[src/rtl/uart_rx_cfg.sv]
`default_nettype none
// ============================================================================
// Module   : uart_rx_cfg
// Purpose  : Runtime-configurable UART receiver. It accepts 5-8 data bits,
//            optional odd/even parity and 1 or 2 stop bits. The receiver uses
//            16x oversampling with a 3-sample majority vote. Each received
//            character is buffered with its parity/framing/break status in a
//            show-ahead FIFO, which is drained through a valid/ready
//            interface.
// Revision : 1.0  initial release
// ----------------------------------------------------------------------------
// Parameters
//   CLK_FREQ    system clock frequency in Hz (sets the baud divisors)
//   FIFO_DEPTH  FIFO entries; power of two, minimum 2
// Ports
//   i_sys_clk      in   1   system clock
//   i_sys_rst_n    in   1   synchronous active-low reset
//   i_rx           in   1   asynchronous serial input, idle high
//   i_rx_uart_bps  in   3   baud select (2400..115200, 7 = 9600)
//   i_data_bits    in   2   character length 5..8 bits
//   i_parity_en    in   1   parity bit present
//   i_parity_even  in   1   1 = even parity, 0 = odd parity
//   i_stop2        in   1   two stop bits
//   o_data         out  8   head character, right-justified
//   o_parity_err   out  1   head parity error flag
//   o_frame_err    out  1   head framing error flag
//   o_break        out  1   head break flag
//   o_valid        out  1   FIFO not empty
//   i_ready        in   1   consumer takes the head entry
//   o_overrun      out  1   pulse: a completed character was dropped
//   o_fifo_level   out  AW+1  FIFO occupancy
// ============================================================================
module uart_rx_cfg #(
  parameter int CLK_FREQ   = 50_000_000,
  parameter int FIFO_DEPTH = 16
) (
  input  logic                          i_sys_clk,
  input  logic                          i_sys_rst_n,
  input  logic                          i_rx,
  input  logic [2:0]                    i_rx_uart_bps,
  input  logic [1:0]                    i_data_bits,
  input  logic                          i_parity_en,
  input  logic                          i_parity_even,
  input  logic                          i_stop2,
  output logic [7:0]                    o_data,
  output logic                          o_parity_err,
  output logic                          o_frame_err,
  output logic                          o_break,
  output logic                          o_valid,
  input  logic                          i_ready,
  output logic                          o_overrun,
  output logic [$clog2(FIFO_DEPTH):0]   o_fifo_level
);

  // --------------------------------------------------------------------------
  // Elaboration-time constants
  // --------------------------------------------------------------------------
  localparam int DIV_2400   = CLK_FREQ / (16 * 2400);
  localparam int DIV_4800   = CLK_FREQ / (16 * 4800);
  localparam int DIV_9600   = CLK_FREQ / (16 * 9600);
  localparam int DIV_19200  = CLK_FREQ / (16 * 19200);
  localparam int DIV_38400  = CLK_FREQ / (16 * 38400);
  localparam int DIV_57600  = CLK_FREQ / (16 * 57600);
  localparam int DIV_115200 = CLK_FREQ / (16 * 115200);

  // The slowest rate has the largest divisor, so it sets the counter width.
  localparam int CW = $clog2(DIV_2400 + 1);
  localparam int AW = $clog2(FIFO_DEPTH);

  localparam logic [AW:0] LEVEL_FULL = (AW+1)'(FIFO_DEPTH);

  typedef enum logic [2:0] {
    ST_IDLE   = 3'd0,
    ST_START  = 3'd1,
    ST_DATA   = 3'd2,
    ST_PARITY = 3'd3,
    ST_STOP   = 3'd4,
    ST_PUSH   = 3'd5
  } state_t;

  state_t state;
  state_t state_nx;

  // --------------------------------------------------------------------------
  // Input synchroniser and edge detector
  // --------------------------------------------------------------------------
  logic rx_s1;
  logic rx_s2;
  logic rx_prev;
  logic fall;

  always_ff @(posedge i_sys_clk) begin
    if (!i_sys_rst_n) begin
      rx_s1   <= 1'b1;
      rx_s2   <= 1'b1;
      rx_prev <= 1'b1;
    end else begin
      rx_s1   <= i_rx;
      rx_s2   <= rx_s1;
      rx_prev <= rx_s2;
    end
  end

  // Only a genuine high-to-low transition starts a frame. A line that stays
  // low (for example after a break) cannot start another frame.
  assign fall = rx_prev & ~rx_s2;

  // --------------------------------------------------------------------------
  // Frame configuration, captured at start detection
  // --------------------------------------------------------------------------
  logic [2:0] bps_l;
  logic [1:0] nbits_l;
  logic       par_en_l;
  logic       par_even_l;
  logic       stop2_l;

  // --------------------------------------------------------------------------
  // Oversampling tick generator
  // --------------------------------------------------------------------------
  logic [CW-1:0] div_m1;
  logic [CW-1:0] tick_cnt;
  logic          tick;

  always_comb begin
    div_m1 = CW'(DIV_9600 - 1);
    case (bps_l)
      3'd0:    div_m1 = CW'(DIV_2400 - 1);
      3'd1:    div_m1 = CW'(DIV_4800 - 1);
      3'd2:    div_m1 = CW'(DIV_9600 - 1);
      3'd3:    div_m1 = CW'(DIV_19200 - 1);
      3'd4:    div_m1 = CW'(DIV_38400 - 1);
      3'd5:    div_m1 = CW'(DIV_57600 - 1);
      3'd6:    div_m1 = CW'(DIV_115200 - 1);
      default: div_m1 = CW'(DIV_9600 - 1);
    endcase
  end

  assign tick = (state != ST_IDLE) && (tick_cnt == div_m1);

  // The counter is held at 0 while idle. A frame therefore starts counting
  // from 0 on the cycle after the start edge is detected.
  always_ff @(posedge i_sys_clk) begin
    if (!i_sys_rst_n) begin
      tick_cnt <= '0;
    end else if (state == ST_IDLE || state == ST_PUSH || tick) begin
      tick_cnt <= '0;
    end else begin
      tick_cnt <= tick_cnt + CW'(1);
    end
  end

  // --------------------------------------------------------------------------
  // Sample counter and majority vote
  // --------------------------------------------------------------------------
  logic [3:0] samp_cnt;
  logic       s7;
  logic       s8;
  logic       bit_val;
  logic       resolve;

  always_ff @(posedge i_sys_clk) begin
    if (!i_sys_rst_n) begin
      samp_cnt <= 4'd0;
      s7       <= 1'b1;
      s8       <= 1'b1;
    end else if (state == ST_IDLE) begin
      samp_cnt <= 4'd0;
    end else if (tick) begin
      samp_cnt <= samp_cnt + 4'd1;
      if (samp_cnt == 4'd7) s7 <= rx_s2;
      if (samp_cnt == 4'd8) s8 <= rx_s2;
    end
  end

  // The third vote is the live synced line on the sample-9 tick.
  assign bit_val = (s7 & s8) | (s7 & rx_s2) | (s8 & rx_s2);
  assign resolve = tick && (samp_cnt == 4'd9);

  // --------------------------------------------------------------------------
  // Frame state machine
  // --------------------------------------------------------------------------
  logic [2:0] bit_idx;
  logic [2:0] last_idx;
  logic       stop_idx;
  logic       start_det;
  logic       push_req;

  assign last_idx = 3'd4 + {1'b0, nbits_l};

  always_ff @(posedge i_sys_clk) begin
    if (!i_sys_rst_n) begin
      state <= ST_IDLE;
    end else begin
      state <= state_nx;
    end
  end

  always_comb begin
    state_nx  = state;
    start_det = 1'b0;
    push_req  = 1'b0;
    case (state)
      ST_IDLE: begin
        if (fall) begin
          start_det = 1'b1;
          state_nx  = ST_START;
        end
      end
      ST_START: begin
        if (resolve) begin
          // A start bit that votes high was a glitch.
          state_nx = bit_val ? ST_IDLE : ST_DATA;
        end
      end
      ST_DATA: begin
        if (resolve && (bit_idx == last_idx)) begin
          state_nx = par_en_l ? ST_PARITY : ST_STOP;
        end
      end
      ST_PARITY: begin
        if (resolve) begin
          state_nx = ST_STOP;
        end
      end
      ST_STOP: begin
        if (resolve && (!stop2_l || stop_idx)) begin
          state_nx = ST_PUSH;
        end
      end
      ST_PUSH: begin
        push_req = 1'b1;
        state_nx = ST_IDLE;
      end
      default: state_nx = ST_IDLE;
    endcase
  end

  // --------------------------------------------------------------------------
  // Character assembly and status tracking
  // --------------------------------------------------------------------------
  logic [7:0] shift;
  logic       par_bit;
  logic       any_one;     // any data or parity bit sampled as 1
  logic       stop1_low;   // first stop bit sampled as 0
  logic       ferr;

  always_ff @(posedge i_sys_clk) begin
    if (!i_sys_rst_n) begin
      bps_l      <= 3'd0;
      nbits_l    <= 2'd0;
      par_en_l   <= 1'b0;
      par_even_l <= 1'b0;
      stop2_l    <= 1'b0;
      shift      <= 8'h00;
      bit_idx    <= 3'd0;
      stop_idx   <= 1'b0;
      par_bit    <= 1'b0;
      any_one    <= 1'b0;
      stop1_low  <= 1'b0;
      ferr       <= 1'b0;
    end else begin
      if (start_det) begin
        bps_l      <= i_rx_uart_bps;
        nbits_l    <= i_data_bits;
        par_en_l   <= i_parity_en;
        par_even_l <= i_parity_even;
        stop2_l    <= i_stop2;
        shift      <= 8'h00;
        bit_idx    <= 3'd0;
        stop_idx   <= 1'b0;
        par_bit    <= 1'b0;
        any_one    <= 1'b0;
        stop1_low  <= 1'b0;
        ferr       <= 1'b0;
      end
      if (resolve) begin
        case (state)
          ST_DATA: begin
            // Writing by index keeps the character right-justified and
            // leaves the unused upper bits at 0.
            shift[bit_idx] <= bit_val;
            any_one        <= any_one | bit_val;
            bit_idx        <= bit_idx + 3'd1;
          end
          ST_PARITY: begin
            par_bit <= bit_val;
            any_one <= any_one | bit_val;
          end
          ST_STOP: begin
            if (!bit_val) ferr <= 1'b1;
            if (!stop_idx) stop1_low <= ~bit_val;
            stop_idx <= 1'b1;
          end
          default: ;
        endcase
      end
    end
  end

  logic perr_calc;
  logic brk_calc;

  // The unused high bits of shift are 0, so they do not affect the XOR.
  assign perr_calc = par_en_l && ((^shift ^ par_bit) != ~par_even_l);
  assign brk_calc  = ~any_one & stop1_low;

  // --------------------------------------------------------------------------
  // Show-ahead FIFO: {brk, ferr, perr, data[7:0]}
  // --------------------------------------------------------------------------
  logic [10:0]   mem [FIFO_DEPTH];
  logic [AW-1:0] wr_ptr;
  logic [AW-1:0] rd_ptr;
  logic [AW:0]   level;
  logic          full;
  logic          valid;
  logic          pop;
  logic          push;
  logic [10:0]   head;

  assign full  = (level == LEVEL_FULL);
  assign valid = (level != '0);
  assign pop   = valid && i_ready;
  // When the FIFO is full, a simultaneous pop frees a slot in the same cycle.
  assign push  = push_req && (!full || pop);

  always_ff @(posedge i_sys_clk) begin
    if (push) begin
      mem[wr_ptr] <= {brk_calc, ferr, perr_calc, shift};
    end
  end

  always_ff @(posedge i_sys_clk) begin
    if (!i_sys_rst_n) begin
      wr_ptr    <= '0;
      rd_ptr    <= '0;
      level     <= '0;
      o_overrun <= 1'b0;
    end else begin
      if (push) wr_ptr <= wr_ptr + AW'(1);
      if (pop)  rd_ptr <= rd_ptr + AW'(1);
      case ({push, pop})
        2'b10:   level <= level + (AW+1)'(1);
        2'b01:   level <= level - (AW+1)'(1);
        default: level <= level;
      endcase
      o_overrun <= push_req && !push;
    end
  end

  // The outputs are gated while the FIFO is empty. The storage is not reset,
  // so this keeps stale contents from appearing on the outputs.
  assign head         = mem[rd_ptr];
  assign o_valid      = valid;
  assign o_data       = valid ? head[7:0] : 8'h00;
  assign o_parity_err = valid & head[8];
  assign o_frame_err  = valid & head[9];
  assign o_break      = valid & head[10];
  assign o_fifo_level = level;

endmodule
`default_nettype wire

[config.mk]
export PLATFORM = asap7
export DESIGN_NAME = uart_rx_cfg
export DESIGN_NICKNAME = d
export VERILOG_FILES = /design/src/rtl/uart_rx_cfg.sv
export SDC_FILE = /design/constraint.sdc
export NUM_CORES = 1
export LEC_CHECK = 0
export ABC_AREA = 1
export BUFFER_PORTS_ARGS = -buffer_cell BUFx4_ASAP7_75t_R
export CORE_MARGIN = 0.75
export CORE_UTILIZATION = 57
export CORNER = BC
export CTS_CLUSTER_SIZE = 16
export DETAILED_ROUTE_END_ITERATION = 6
export PLACE_DENSITY = 0.79
export SLEW_MARGIN = 40
export SYNTH_ARGS = -nofsm -noshare
export SYNTH_HDL_FRONTEND = slang
export SYNTH_SLANG_ARGS = --single-unit
[constraint.sdc]
# times in ps, capacitances in fF
create_clock -name i_sys_clk -period 270 [get_ports i_sys_clk]
set_clock_uncertainty 5 [all_clocks]
set_input_delay 27 -clock i_sys_clk [delete_from_list [all_inputs] [get_ports i_sys_clk]]
set_output_delay 27 -clock i_sys_clk [all_outputs]
set_load 3 [all_outputs]
==> results of run 1 <==
==> cell families after synthesis <==
group	Yosys count
DFF	241
buffers and inverters	179
AOI/OAI and AO/OA	551
and+or+nand+nor	389
xor gates and xnor gates	23
adders and majority gates	3
==> worst max-delay path: cells and delay by family (launching register included) <==
family	cells	cell delay, ps
buffers and inverters	3	59
DFF	1	50
AOI/OAI and AO/OA	5	79
==> what timing repair did <==
item / in CTS / in global routing
pin swaps: 5 / 6
gates cloned: 4 / 3
setup buffers: 3 / 1
setup endpoints to repair: 11 / 21
resized for setup: 26 / 10
hold endpoints to repair: 30 / 0
hold buffers: 34 / 0
==> power by group through the flow <==
| stage | clock, mW | combinational [mW] | sequential (mW) |
|---|---|---|---|
| detailed placement | 0 | 1.00 | 1.48 |
| finish | 1.09 | 1.11 | 1.43 |
| CTS | 1.09 | 1.09 | 1.43 |
| global route | 1.14 | 1.16 | 1.43 |
| floorplan | 0 | 0.786 | 1.47 |
| global placement | 0 | 0.996 | 1.48 |
==> routing by layer <==
metal  vias to the layer above  share of wire (%)  GRT usage [%]
M1                        4744                  -              -
M2                        6477                 39           26.1
M3                         584                 51           23.5
M4                          50                8.9           1.57
M5                           0                1.2           1.23
M6                           0                  0              0
M7                           -                  0              0
==> area by class of cell <==
class                      count  area (um2)  share of cell area, %
sequential                   241        70.3                   36.5
multi-input combinational    968        94.6                   49.1
timing repair buffer         126        13.2                   6.84
clock inverter                 1      0.0729                 0.0379
inverter                      79        3.85                   2.00
tap                          130        3.79                   1.97
clock buffer                  46        6.72                   3.49
==> metrics by stage <==
| stage | setup WS [ps] | power (mW) | setup TNS, ps | hold WS (ps) | utilization [%] |
|---|---|---|---|---|---|
| floorplan | -8.54 | 2.25 | -8.54 | 25.4 | - |
| global placement | 11.0 | 2.47 | 0 | 25.5 | 58.5 |
| detailed placement | 7.00 | 2.48 | 0 | 25.7 | 58.5 |
| CTS | -31.0 | 3.62 | -304 | 0.639 | 62.1 |
| global route | -40.1 | 3.72 | -401 | 0.433 | 62.3 |
| finish | -31.9 | 3.63 | -306 | 4.39 | 62.3 |
==> sequential cells by signal, summed over array words and instances (netlist names), 2 cells and up, named ones only <==
signal / flops
o_fifo_level: 5
mem: 176
samp_cnt: 4
tick_cnt: 11
state: 3
bit_idx: 3
wr_ptr: 4
bps_l: 3
rd_ptr: 4
nbits_l: 2
shift: 8
==> path summary, 6_finish.rpt <==
check | slack, ps | end | cells past startpoint
hold reg to reg | 21 | rx_s2 | 1
setup reg to reg | 8 | par_even_l | 9
hold / removal | 4 | bps_l[2] | 5
setup / recovery | -32 | o_frame_err | 8
==> cell usage in the layout (no fill, tap or decap), types with 2 or more instances in the layout <==
| cell type | netlist | final |
|---|---|---|
| OR3x1 | 2 | 2 |
| AOI21x1 | 44 | 44 |
| AND5x1 | 6 | 6 |
| INVx1 | 68 | 67 |
| XOR2x2 | 18 | 18 |
| NAND2x1 | 189 | 191 |
| NAND3x1 | 13 | 13 |
| INVx2 | 6 | 6 |
| OR5x1 | 2 | 2 |
| INVx3 | 2 | 3 |
| NOR2x1 | 81 | 81 |
| OR2x2 | 3 | 3 |
| BUFx4f | 0 | 19 |
| OA211x2 | 5 | 5 |
| AND4x1 | 2 | 2 |
| XNOR2x2 | 4 | 4 |
| INVx4 | 1 | 2 |
| AND2x2 | 36 | 35 |
| BUFx6f | 12 | 14 |
| NOR2x2 | 9 | 9 |
| FAx1 | 2 | 2 |
| OA21x2 | 170 | 170 |
| BUFx2 | 73 | 44 |
| DFFHQNx1 | 241 | 240 |
| BUFx8 | 0 | 25 |
| NAND2x2 | 11 | 11 |
| AO21x1 | 300 | 300 |
| AND3x1 | 28 | 27 |
| BUFx3 | 13 | 40 |
| BUFx12f | 2 | 5 |
| OAI21x1 | 29 | 29 |
| OR4x1 | 2 | 2 |
| BUFx4 | 0 | 22 |
==> results.sh, run 1 <==
export IMPL_path_clk_slew_ps=13
export IMPL_area_growth_syn_to_layout_pct=8.65
export IMPL_worst_pin_slew_ps=138
export IMPL_crit_arrival_ps=270
export IMPL_finalInstanceArea_um2=193
export IMPL_drive_gt1_share_pct=30.7
export IMPL_clock_fmax_mhz=3310
export IMPL_setup_viol=11
export IMPL_slowest_stage="DFFHQNx2"
export IMPL_synthXorXnorAreaFrac_pct=2.09
export IMPL_die_w_um=19.1
export IMPL_pwr_share_clk_pct=30.0
export IMPL_drcViolationCount=0
export IMPL_synthCells=1386
export IMPL_finalHoldViolCount=0
export IMPL_hold_class="in2reg"
export IMPL_hpwl_um=2140
export IMPL_cts_buffers=27
export IMPL_synth_compound_area_share_pct=29.9
export IMPL_max_cap_violations=0
export IMPL_place_congestion=0.551
export IMPL_overflow=0
export IMPL_diodes=0
export IMPL_netlist_top_cells_count="AO21x1, DFFHQNx1, NAND2x1"
export IMPL_ios=30
export IMPL_final_nets=1457
export IMPL_grt_pass1_vias=10900
export IMPL_wl_m3_um=1710
export IMPL_m2_length_um=1290
export IMPL_power_share_sequential_pct=39.4
export IMPL_grt_max_degree=31
export IMPL_clock_sinks=241
export IMPL_synthTopCellsByArea="DFFHQNx1, AO21x1, OA21x2"
export IMPL_postRouteAntennaNets=0
export IMPL_initial_core_util_pct=57.3
export IMPL_crit_path_start_kind="flop"
export IMPL_synthSimpleGateAreaFrac_pct=20.9
export IMPL_dpl_cell_count=1499
export IMPL_grt_pass1_wl_um=5280
export IMPL_wl_um=3340
export IMPL_synth_fp_nets=1400
export IMPL_synth_top_area_share_pct=39.7
export IMPL_p_int_mw=2.56
export IMPL_tritoncts="built"
export IMPL_ys_warn_count=1
export IMPL_power_share_switching_pct=29.7
export IMPL_viasPerCell=7.45
export IMPL_die_area_um2=366
export IMPL_relSlewSlack_pct=56.9
export IMPL_p_sw_mw=1.08
export IMPL_path_cells="INVx4, BUFx12f, AO21x1, AO21x1, AO21x1, AO21x1, AOI21x1, BUFx4"
export IMPL_ys_async_sr_fraction_pct=0
export IMPL_post_route_min_period_ps=302
export IMPL_synth_top_area_cell="DFFHQNx1"
export IMPL_h_tree_depth=1
export IMPL_dr_pass1_iters=4
export IMPL_clockBufferDepth=3
export IMPL_min_period_over_period_pct=112
export IMPL_r2r_start="state[0]"
export IMPL_p_comb_share_pct=30.6
export IMPL_clock_latency_ps=73
export IMPL_hold_start="i_rx_uart_bps[2]"
export IMPL_wire_per_inst_um=2.10
export IMPL_cp_slowest_stage_delay_ps=50
export IMPL_syn_avg_cell_area_um2=0.128
export IMPL_critical_path_required_ps=238
export IMPL_total_leakage_power_nw=138
export IMPL_rsz0062_at_grt="true"
export IMPL_vias=11900
export IMPL_drt_iter0_drc=237
export IMPL_cpMostUsedCell="AO21x1"
export IMPL_grt_util_all_layers_pct=10.9
export IMPL_finalMaxSlewViolations=0
export IMPL_placed_area_um2=181
export IMPL_violations="setup timing"
export IMPL_cp_max_fo=28
export IMPL_fin_cells=1591
export IMPL_timing_final_ws_setup_ps=-31.9
export IMPL_peakVddDrop_uv=5690
export IMPL_crit_type="reg2out"
export IMPL_ys_types=42
export IMPL_synth_most_common_cell="AO21x1"
export IMPL_io_buffers=29
export IMPL_yosysSeqAreaShare_pct=39.7
export IMPL_synth_fa_ha_area_share_pct=0.304
export IMPL_cts_root_buffer="BUFx4"
export IMPL_synth_main_ff_cell="DFFHQNx1"
export IMPL_syn_area_um2=177
export IMPL_ys_ff_latch=241
export IMPL_fillers=1520
export IMPL_synth_comb_area_leader="compound AO/OA/AOI/OAI gates"
export IMPL_outcome="finished, violations left"
export IMPL_core_area_um2=309
export IMPL_placementRows=65
export IMPL_wl_m4_um=297
export IMPL_pwr_density_cell_nw_per_um2=18900
export IMPL_die_y_um=19.1
export IMPL_cp_end_kind="output pin"
Power figures use the tool's default switching activity.
==> inputs of run 2 (changes only) <==
- REMOVE_ABC_BUFFERS: not set -> 1
==> run 2 against run 1 <==
Against the previous run: non-clock buffer count rose by 14; largest power group unchanged; clock power rose by 5%; fmax barely moved; the flow still finishes with violations (setup timing); global-route usage rose by 0.77 points; critical endpoint is now o_data[4].
==> results.sh, run 2 (synthesis gave the netlist of run 1 again) <==
export IMPL_outcome="finished, violations left"
export IMPL_violations="setup timing"
export IMPL_hold_start="i_rx_uart_bps[2]"
export IMPL_mostFrequentLayoutCells="AO21x1, DFFHQNx1, NAND2x1"
export IMPL_crit_path_start_kind="flop"
export IMPL_finalInstanceArea_um2=194
export IMPL_path_clk_slew_ps=12
export IMPL_finalMaxSlewViolations=0
export IMPL_finalHoldViolCount=0
export IMPL_pwr_density_cell_nw_per_um2=19200
export IMPL_cts_root_buffer="BUFx4"
export IMPL_drt_iter0_drc=172
export IMPL_relSlewSlack_pct=67.0
export IMPL_overflow=0
export IMPL_largest_reg_flops=176
export IMPL_r2r_start="state[0]"
export IMPL_clock_sinks=241
export IMPL_timing_final_ws_setup_ps=-31.8
export IMPL_die_y_um=19.1
export IMPL_p_int_mw=2.61
export IMPL_critical_path_required_ps=238
export IMPL_pwr_share_clk_pct=30.6
export IMPL_r2r_cells=10
export IMPL_top_register="mem"
export IMPL_clock_latency_ps=77
export IMPL_place_congestion=0.549
export IMPL_die_area_um2=366
export IMPL_drcViolationCount=0
export IMPL_cp_end_kind="output pin"
export IMPL_max_cap_violations=0
export IMPL_io_buffers=29
export IMPL_grt_pass1_vias=11100
export IMPL_power_share_switching_pct=29.9
export IMPL_power_share_sequential_pct=38.5
export IMPL_rsz0062_at_grt="true"
export IMPL_total_leakage_power_nw=140
export IMPL_hpwl_um=2140
export IMPL_final_util_pct=62.8
export IMPL_fin_cells=1605
export IMPL_cts_buffers=29
export IMPL_fin_tns_setup_ps=-313
export IMPL_crit_type="reg2out"
export IMPL_drive_gt1_share_pct=31.5
export IMPL_dr_pass1_iters=4
export IMPL_reg_top3="mem x176, tick_cnt x11, shift x8"
export IMPL_grt_max_degree=29
export IMPL_clock_fmax_mhz=3310
export IMPL_grt_pass1_wl_um=5560
export IMPL_p_comb_share_pct=30.9
export IMPL_area_growth_syn_to_layout_pct=9.57
export IMPL_whs_endpoint="bps_l[2]"
export IMPL_peakVddDrop_uv=6730
export IMPL_placed_area_um2=181
export IMPL_placementRows=65
export IMPL_worst_pin_slew_ps=106
export IMPL_initial_core_util_pct=57.3
export IMPL_post_route_min_period_ps=302
export IMPL_clockBufferDepth=3
export IMPL_ios=30
export IMPL_cp_max_fo=28
export IMPL_tritoncts="built"
export IMPL_setup_viol=11
export IMPL_diodes=0
export IMPL_h_tree_depth=1
export IMPL_viasPerCell=7.54
export IMPL_core_area_um2=309
export IMPL_final_common_cell="AO21x1"
export IMPL_holdPathStages=5
export IMPL_vias=12100
export IMPL_final_nets=1472
export IMPL_r2r_end="mem[2][10]"
export IMPL_dpl_cell_count=1498
export IMPL_min_period_over_period_pct=112
export IMPL_crit_arrival_ps=270
export IMPL_postRouteAntennaNets=0
export IMPL_grt_util_all_layers_pct=11.6
export IMPL_hold_class="in2reg"
export IMPL_rrSetupSlack_ps=13
export IMPL_die_w_um=19.1
export IMPL_wire_per_inst_um=2.22
export IMPL_p_sw_mw=1.11
export IMPL_wl_um=3560
-- run 2: cell types whose count changed in the layout (fill, tap and decap cells not counted), sizes merged --
cell	previous run	this run
INV	80	81
NAND2	202	200
BUF	172	187
-- run 2: metrics by stage --
step | hold WS [ps] | power (mW) | setup WS (ps)
after global placement | 26.3 | 2.47 | 13.9
after CTS | 0.283 | 3.71 | -31.4
final | 4.12 | 3.72 | -31.8
after floorplan | 16.8 | 2.20 | -313
after detailed placement | 27.1 | 2.48 | 12.4
after global routing | 0.141 | 3.82 | -39.7
-- run 2: what timing repair did --
| action | 4_1_cts | 5_1_grt |
|---|---|---|
| endpoints found under the hold margin | 35 | 3 |
| setup buffers | 4 | 0 |
| setup endpoints to repair | 11 | 11 |
| pin swaps | 7 | 10 |
| gates cloned | 13 | 3 |
| resized for setup | 39 | 13 |
| hold buffers | 36 | 3 |
-- run 2: worst max-delay path, cell delays in order (launching register included) --
cell      delay [ps]
DFFHQNx1          46
BUFx5             31
AO21x1            22
AO21x1            17
AO21x1            17
AO21x1            18
AOI21x1           14
BUFx4f            19
-- run 2: layout make-up --
| class | count | area, um2 |
|---|---|---|
| Fill cell | 1504 | 115 |
| Multi-Input combinational cell | 966 | 94.4 |
| Sequential cell | 241 | 70.3 |
| Timing Repair Buffer | 140 | 14.5 |
| Clock buffer | 47 | 7.03 |
| Inverter | 79 | 3.94 |
| Tap cell | 130 | 3.79 |
| Clock inverter | 1 | 0.117 |
| Timing Repair inverter | 1 | 0.102 |
-- run 2: power by group through the flow --
stage / clock network (mW) / registers [mW] / logic (mW)
after floorplan: 0 / 1.53 / 0.672
after global placement: 0 / 1.48 / 0.993
after detailed placement: 0 / 1.48 / 0.996
after CTS: 1.15 / 1.43 / 1.13
after global routing: 1.19 / 1.44 / 1.19
final: 1.14 / 1.43 / 1.15
-- run 2: per-layer routing --
layer	GRT usage, %	wire length, um
M2	27.6	1310
M3	25.1	1830
M4	1.90	368
M5	1.49	52
M6	0	0
M7	0	0
-- run 2: worst max path at each step --
stage | to | cells after the start | slack, ps
6_report | o_data[4] | 7 | -32
5_1_grt | o_data[4] | 7 | -40
4_1_cts | o_break | 9 | -31
3_5_place_dp | o_fifo_level[3] | 12 | 12
3_3_place_gp | o_fifo_level[3] | 12 | 14
2_1_floorplan | o_parity_err | 7 | -313
==> inputs of run 3 (changes only) <==
- RECOVER_POWER: not set -> 25
==> run 3 against run 2 <==
Against the previous run: the run still ends with setup timing unresolved; total power barely moved; final cell count did not move; largest cell class unchanged; sequential power barely moved; combinational power barely moved; first-iteration DRC count rose by 4.7%; wire length barely moved; cell area fell by 0.11%; via count rose by 0.55%; non-clock buffer count did not move; register-to-register slack got worse by 20 ps; setup slack improved by 0.59 ps.
==> results.sh, run 3 (synthesis gave the netlist of run 1 again) <==
export IMPL_die_y_um=19.1
export IMPL_min_period_over_period_pct=112
export IMPL_clock_sinks=241
export IMPL_r2r_end="mem[2][10]"
export IMPL_hold_start="i_rx_uart_bps[2]"
export IMPL_wire_per_inst_um=2.22
export IMPL_pwr_density_cell_nw_per_um2=19200
export IMPL_pwr_share_clk_pct=30.6
export IMPL_power_share_switching_pct=29.9
export IMPL_crit_path_start_kind="flop"
export IMPL_hpwl_um=2140
export IMPL_grt_pass1_vias=11100
export IMPL_holdPathStages=5
export IMPL_crit_arrival_ps=269
export IMPL_h_tree_depth=1
export IMPL_timing_final_ws_setup_ps=-31.2
export IMPL_core_area_um2=309
export IMPL_cts_buffers=29
export IMPL_io_buffers=29
export IMPL_clockBufferDepth=3
export IMPL_fin_total_pwr_mw=3.72
export IMPL_wl_um=3560
export IMPL_fin_tns_setup_ps=-360
export IMPL_finalHoldViolCount=0
export IMPL_largest_reg_flops=176
export IMPL_top_register="mem"
export IMPL_mostFrequentLayoutCells="AO21x1, DFFHQNx1, NAND2x1"
export IMPL_p_int_mw=2.61
export IMPL_peakVddDrop_uv=6720
export IMPL_tritoncts="built"
export IMPL_viasPerCell=7.58
export IMPL_drcViolationCount=0
export IMPL_dr_pass1_iters=4
export IMPL_fin_hold_ws_ps=4.02
export IMPL_ios=30
export IMPL_cp_max_fo=5
export IMPL_cts_root_buffer="BUFx4"
export IMPL_post_place_ws_ps=12.4
export IMPL_relSlewSlack_pct=67.1
export IMPL_finalMaxSlewViolations=0
export IMPL_cp_end_kind="output pin"
export IMPL_reg_top3="mem x176, tick_cnt x11, shift x8"
export IMPL_area_growth_syn_to_layout_pct=9.45
export IMPL_drt_iter0_drc=180
export IMPL_postRouteAntennaNets=0
export IMPL_grt_pass1_wl_um=5560
export IMPL_post_route_min_period_ps=301
export IMPL_total_leakage_power_nw=139
export IMPL_outcome="finished, violations left"
export IMPL_final_common_cell="AO21x1"
export IMPL_setup_viol=33
export IMPL_initial_core_util_pct=57.3
export IMPL_placementRows=65
export IMPL_rsz0062_at_grt="true"
export IMPL_final_nets=1472
export IMPL_r2r_start="state[0]"
export IMPL_max_cap_violations=0
export IMPL_die_area_um2=366
export IMPL_grt_max_degree=29
export IMPL_drive_gt1_share_pct=31.4
export IMPL_p_sw_mw=1.11
export IMPL_hold_class="in2reg"
export IMPL_path_clk_slew_ps=12
export IMPL_p_comb_share_pct=30.8
export IMPL_vias=12200
export IMPL_overflow=0
export IMPL_rrSetupSlack_ps=-7
export IMPL_r2r_cells=10
export IMPL_critical_path_required_ps=238
export IMPL_worst_pin_slew_ps=105
export IMPL_place_congestion=0.549
export IMPL_power_share_sequential_pct=38.5
export IMPL_grt_util_all_layers_pct=11.6
export IMPL_fillers=1510
export IMPL_violations="setup timing"
export IMPL_die_w_um=19.1
export IMPL_whs_endpoint="bps_l[2]"
export IMPL_clock_latency_ps=77
export IMPL_diodes=0
export IMPL_crit_type="reg2out"
export IMPL_clock_fmax_mhz=3320
==> run 3: cell count changes in the layout (fill, tap and decap cells not counted) <==
cell / change
INVx1: +1
BUFx4: -1
BUFx3: -3
AND3x1: +1
AND3x4: -1
INVx3: -1
BUFx2: +4
==> run 3: what timing repair did <==
item,CTS,global route
pin swaps,7,10
endpoints found under the setup margin,11,11
hold buffers,36,3
setup buffers,4,0
hold endpoints to repair,35,3
gates resized for setup,39,13
gates cloned,13,3
==> run 3: routing by layer <==
layer / up-vias / wire [um] / global-route usage [%]
M6: 0 / 0 / 0
M5: 0 / 52 / 1.49
M1: 4772 / - / -
M4: 52 / 366 / 1.90
M7: - / 0 / 0
M3: 699 / 1830 / 25.1
M2: 6640 / 1310 / 27.6
==> run 3: power by group through the flow <==
stage / clock network [mW] / registers [mW] / logic, mW
CTS: 1.15 / 1.43 / 1.13
global placement: 0 / 1.48 / 0.993
floorplan: 0 / 1.53 / 0.672
global route: 1.19 / 1.44 / 1.19
detailed placement: 0 / 1.48 / 0.996
finish: 1.14 / 1.43 / 1.15
==> run 3: worst max-delay path by stage <==
stage                   from              end  slack (ps)  cells past startpoint
detailed placement  state[0]  o_fifo_level[3]          12                     12
global placement    state[0]  o_fifo_level[3]          14                     12
CTS                     flop          o_break         -31                      9
floorplan               flop     o_parity_err        -313                      7
finish                  flop     o_parity_err         -31                     10
global route            flop        o_data[4]         -40                      7
==> run 3: stage by stage <==
| step | area [um2] | util, % | std cells |
|---|---|---|---|
| finish | 194 | 62.8 | 1605 |
| global route | 194 | 62.8 | 1605 |
| CTS | 193 | 62.6 | 1599 |
| detailed placement | 181 | 58.5 | 1498 |
| global placement | 181 | 58.5 | 1498 |
| floorplan | 168 | - | 1286 |
==> run 3: layout make-up <==
class	instances	area, um2	share of cell area, %
timing repair buffer	140	14.4	7.44
clock inverter	1	0.117	0.0602
clock buffer	47	7.03	3.62
multi-input combinational	966	94.2	48.6
timing repair inverter	1	0.102	0.0526
sequential	241	70.3	36.2
inverter	79	3.91	2.02
tap	130	3.79	1.95
==> run 3: critical path: stages, from the launching register on <==
cell and delay, ps:
DFFHQNx2 45, BUFx6f 18, INVx8 7, BUFx12f 14, AO21x1 15, AO21x1 15, AND2x2 15, AO21x1 15
AO21x1 17, AOI21x1 11, BUFx4f 17
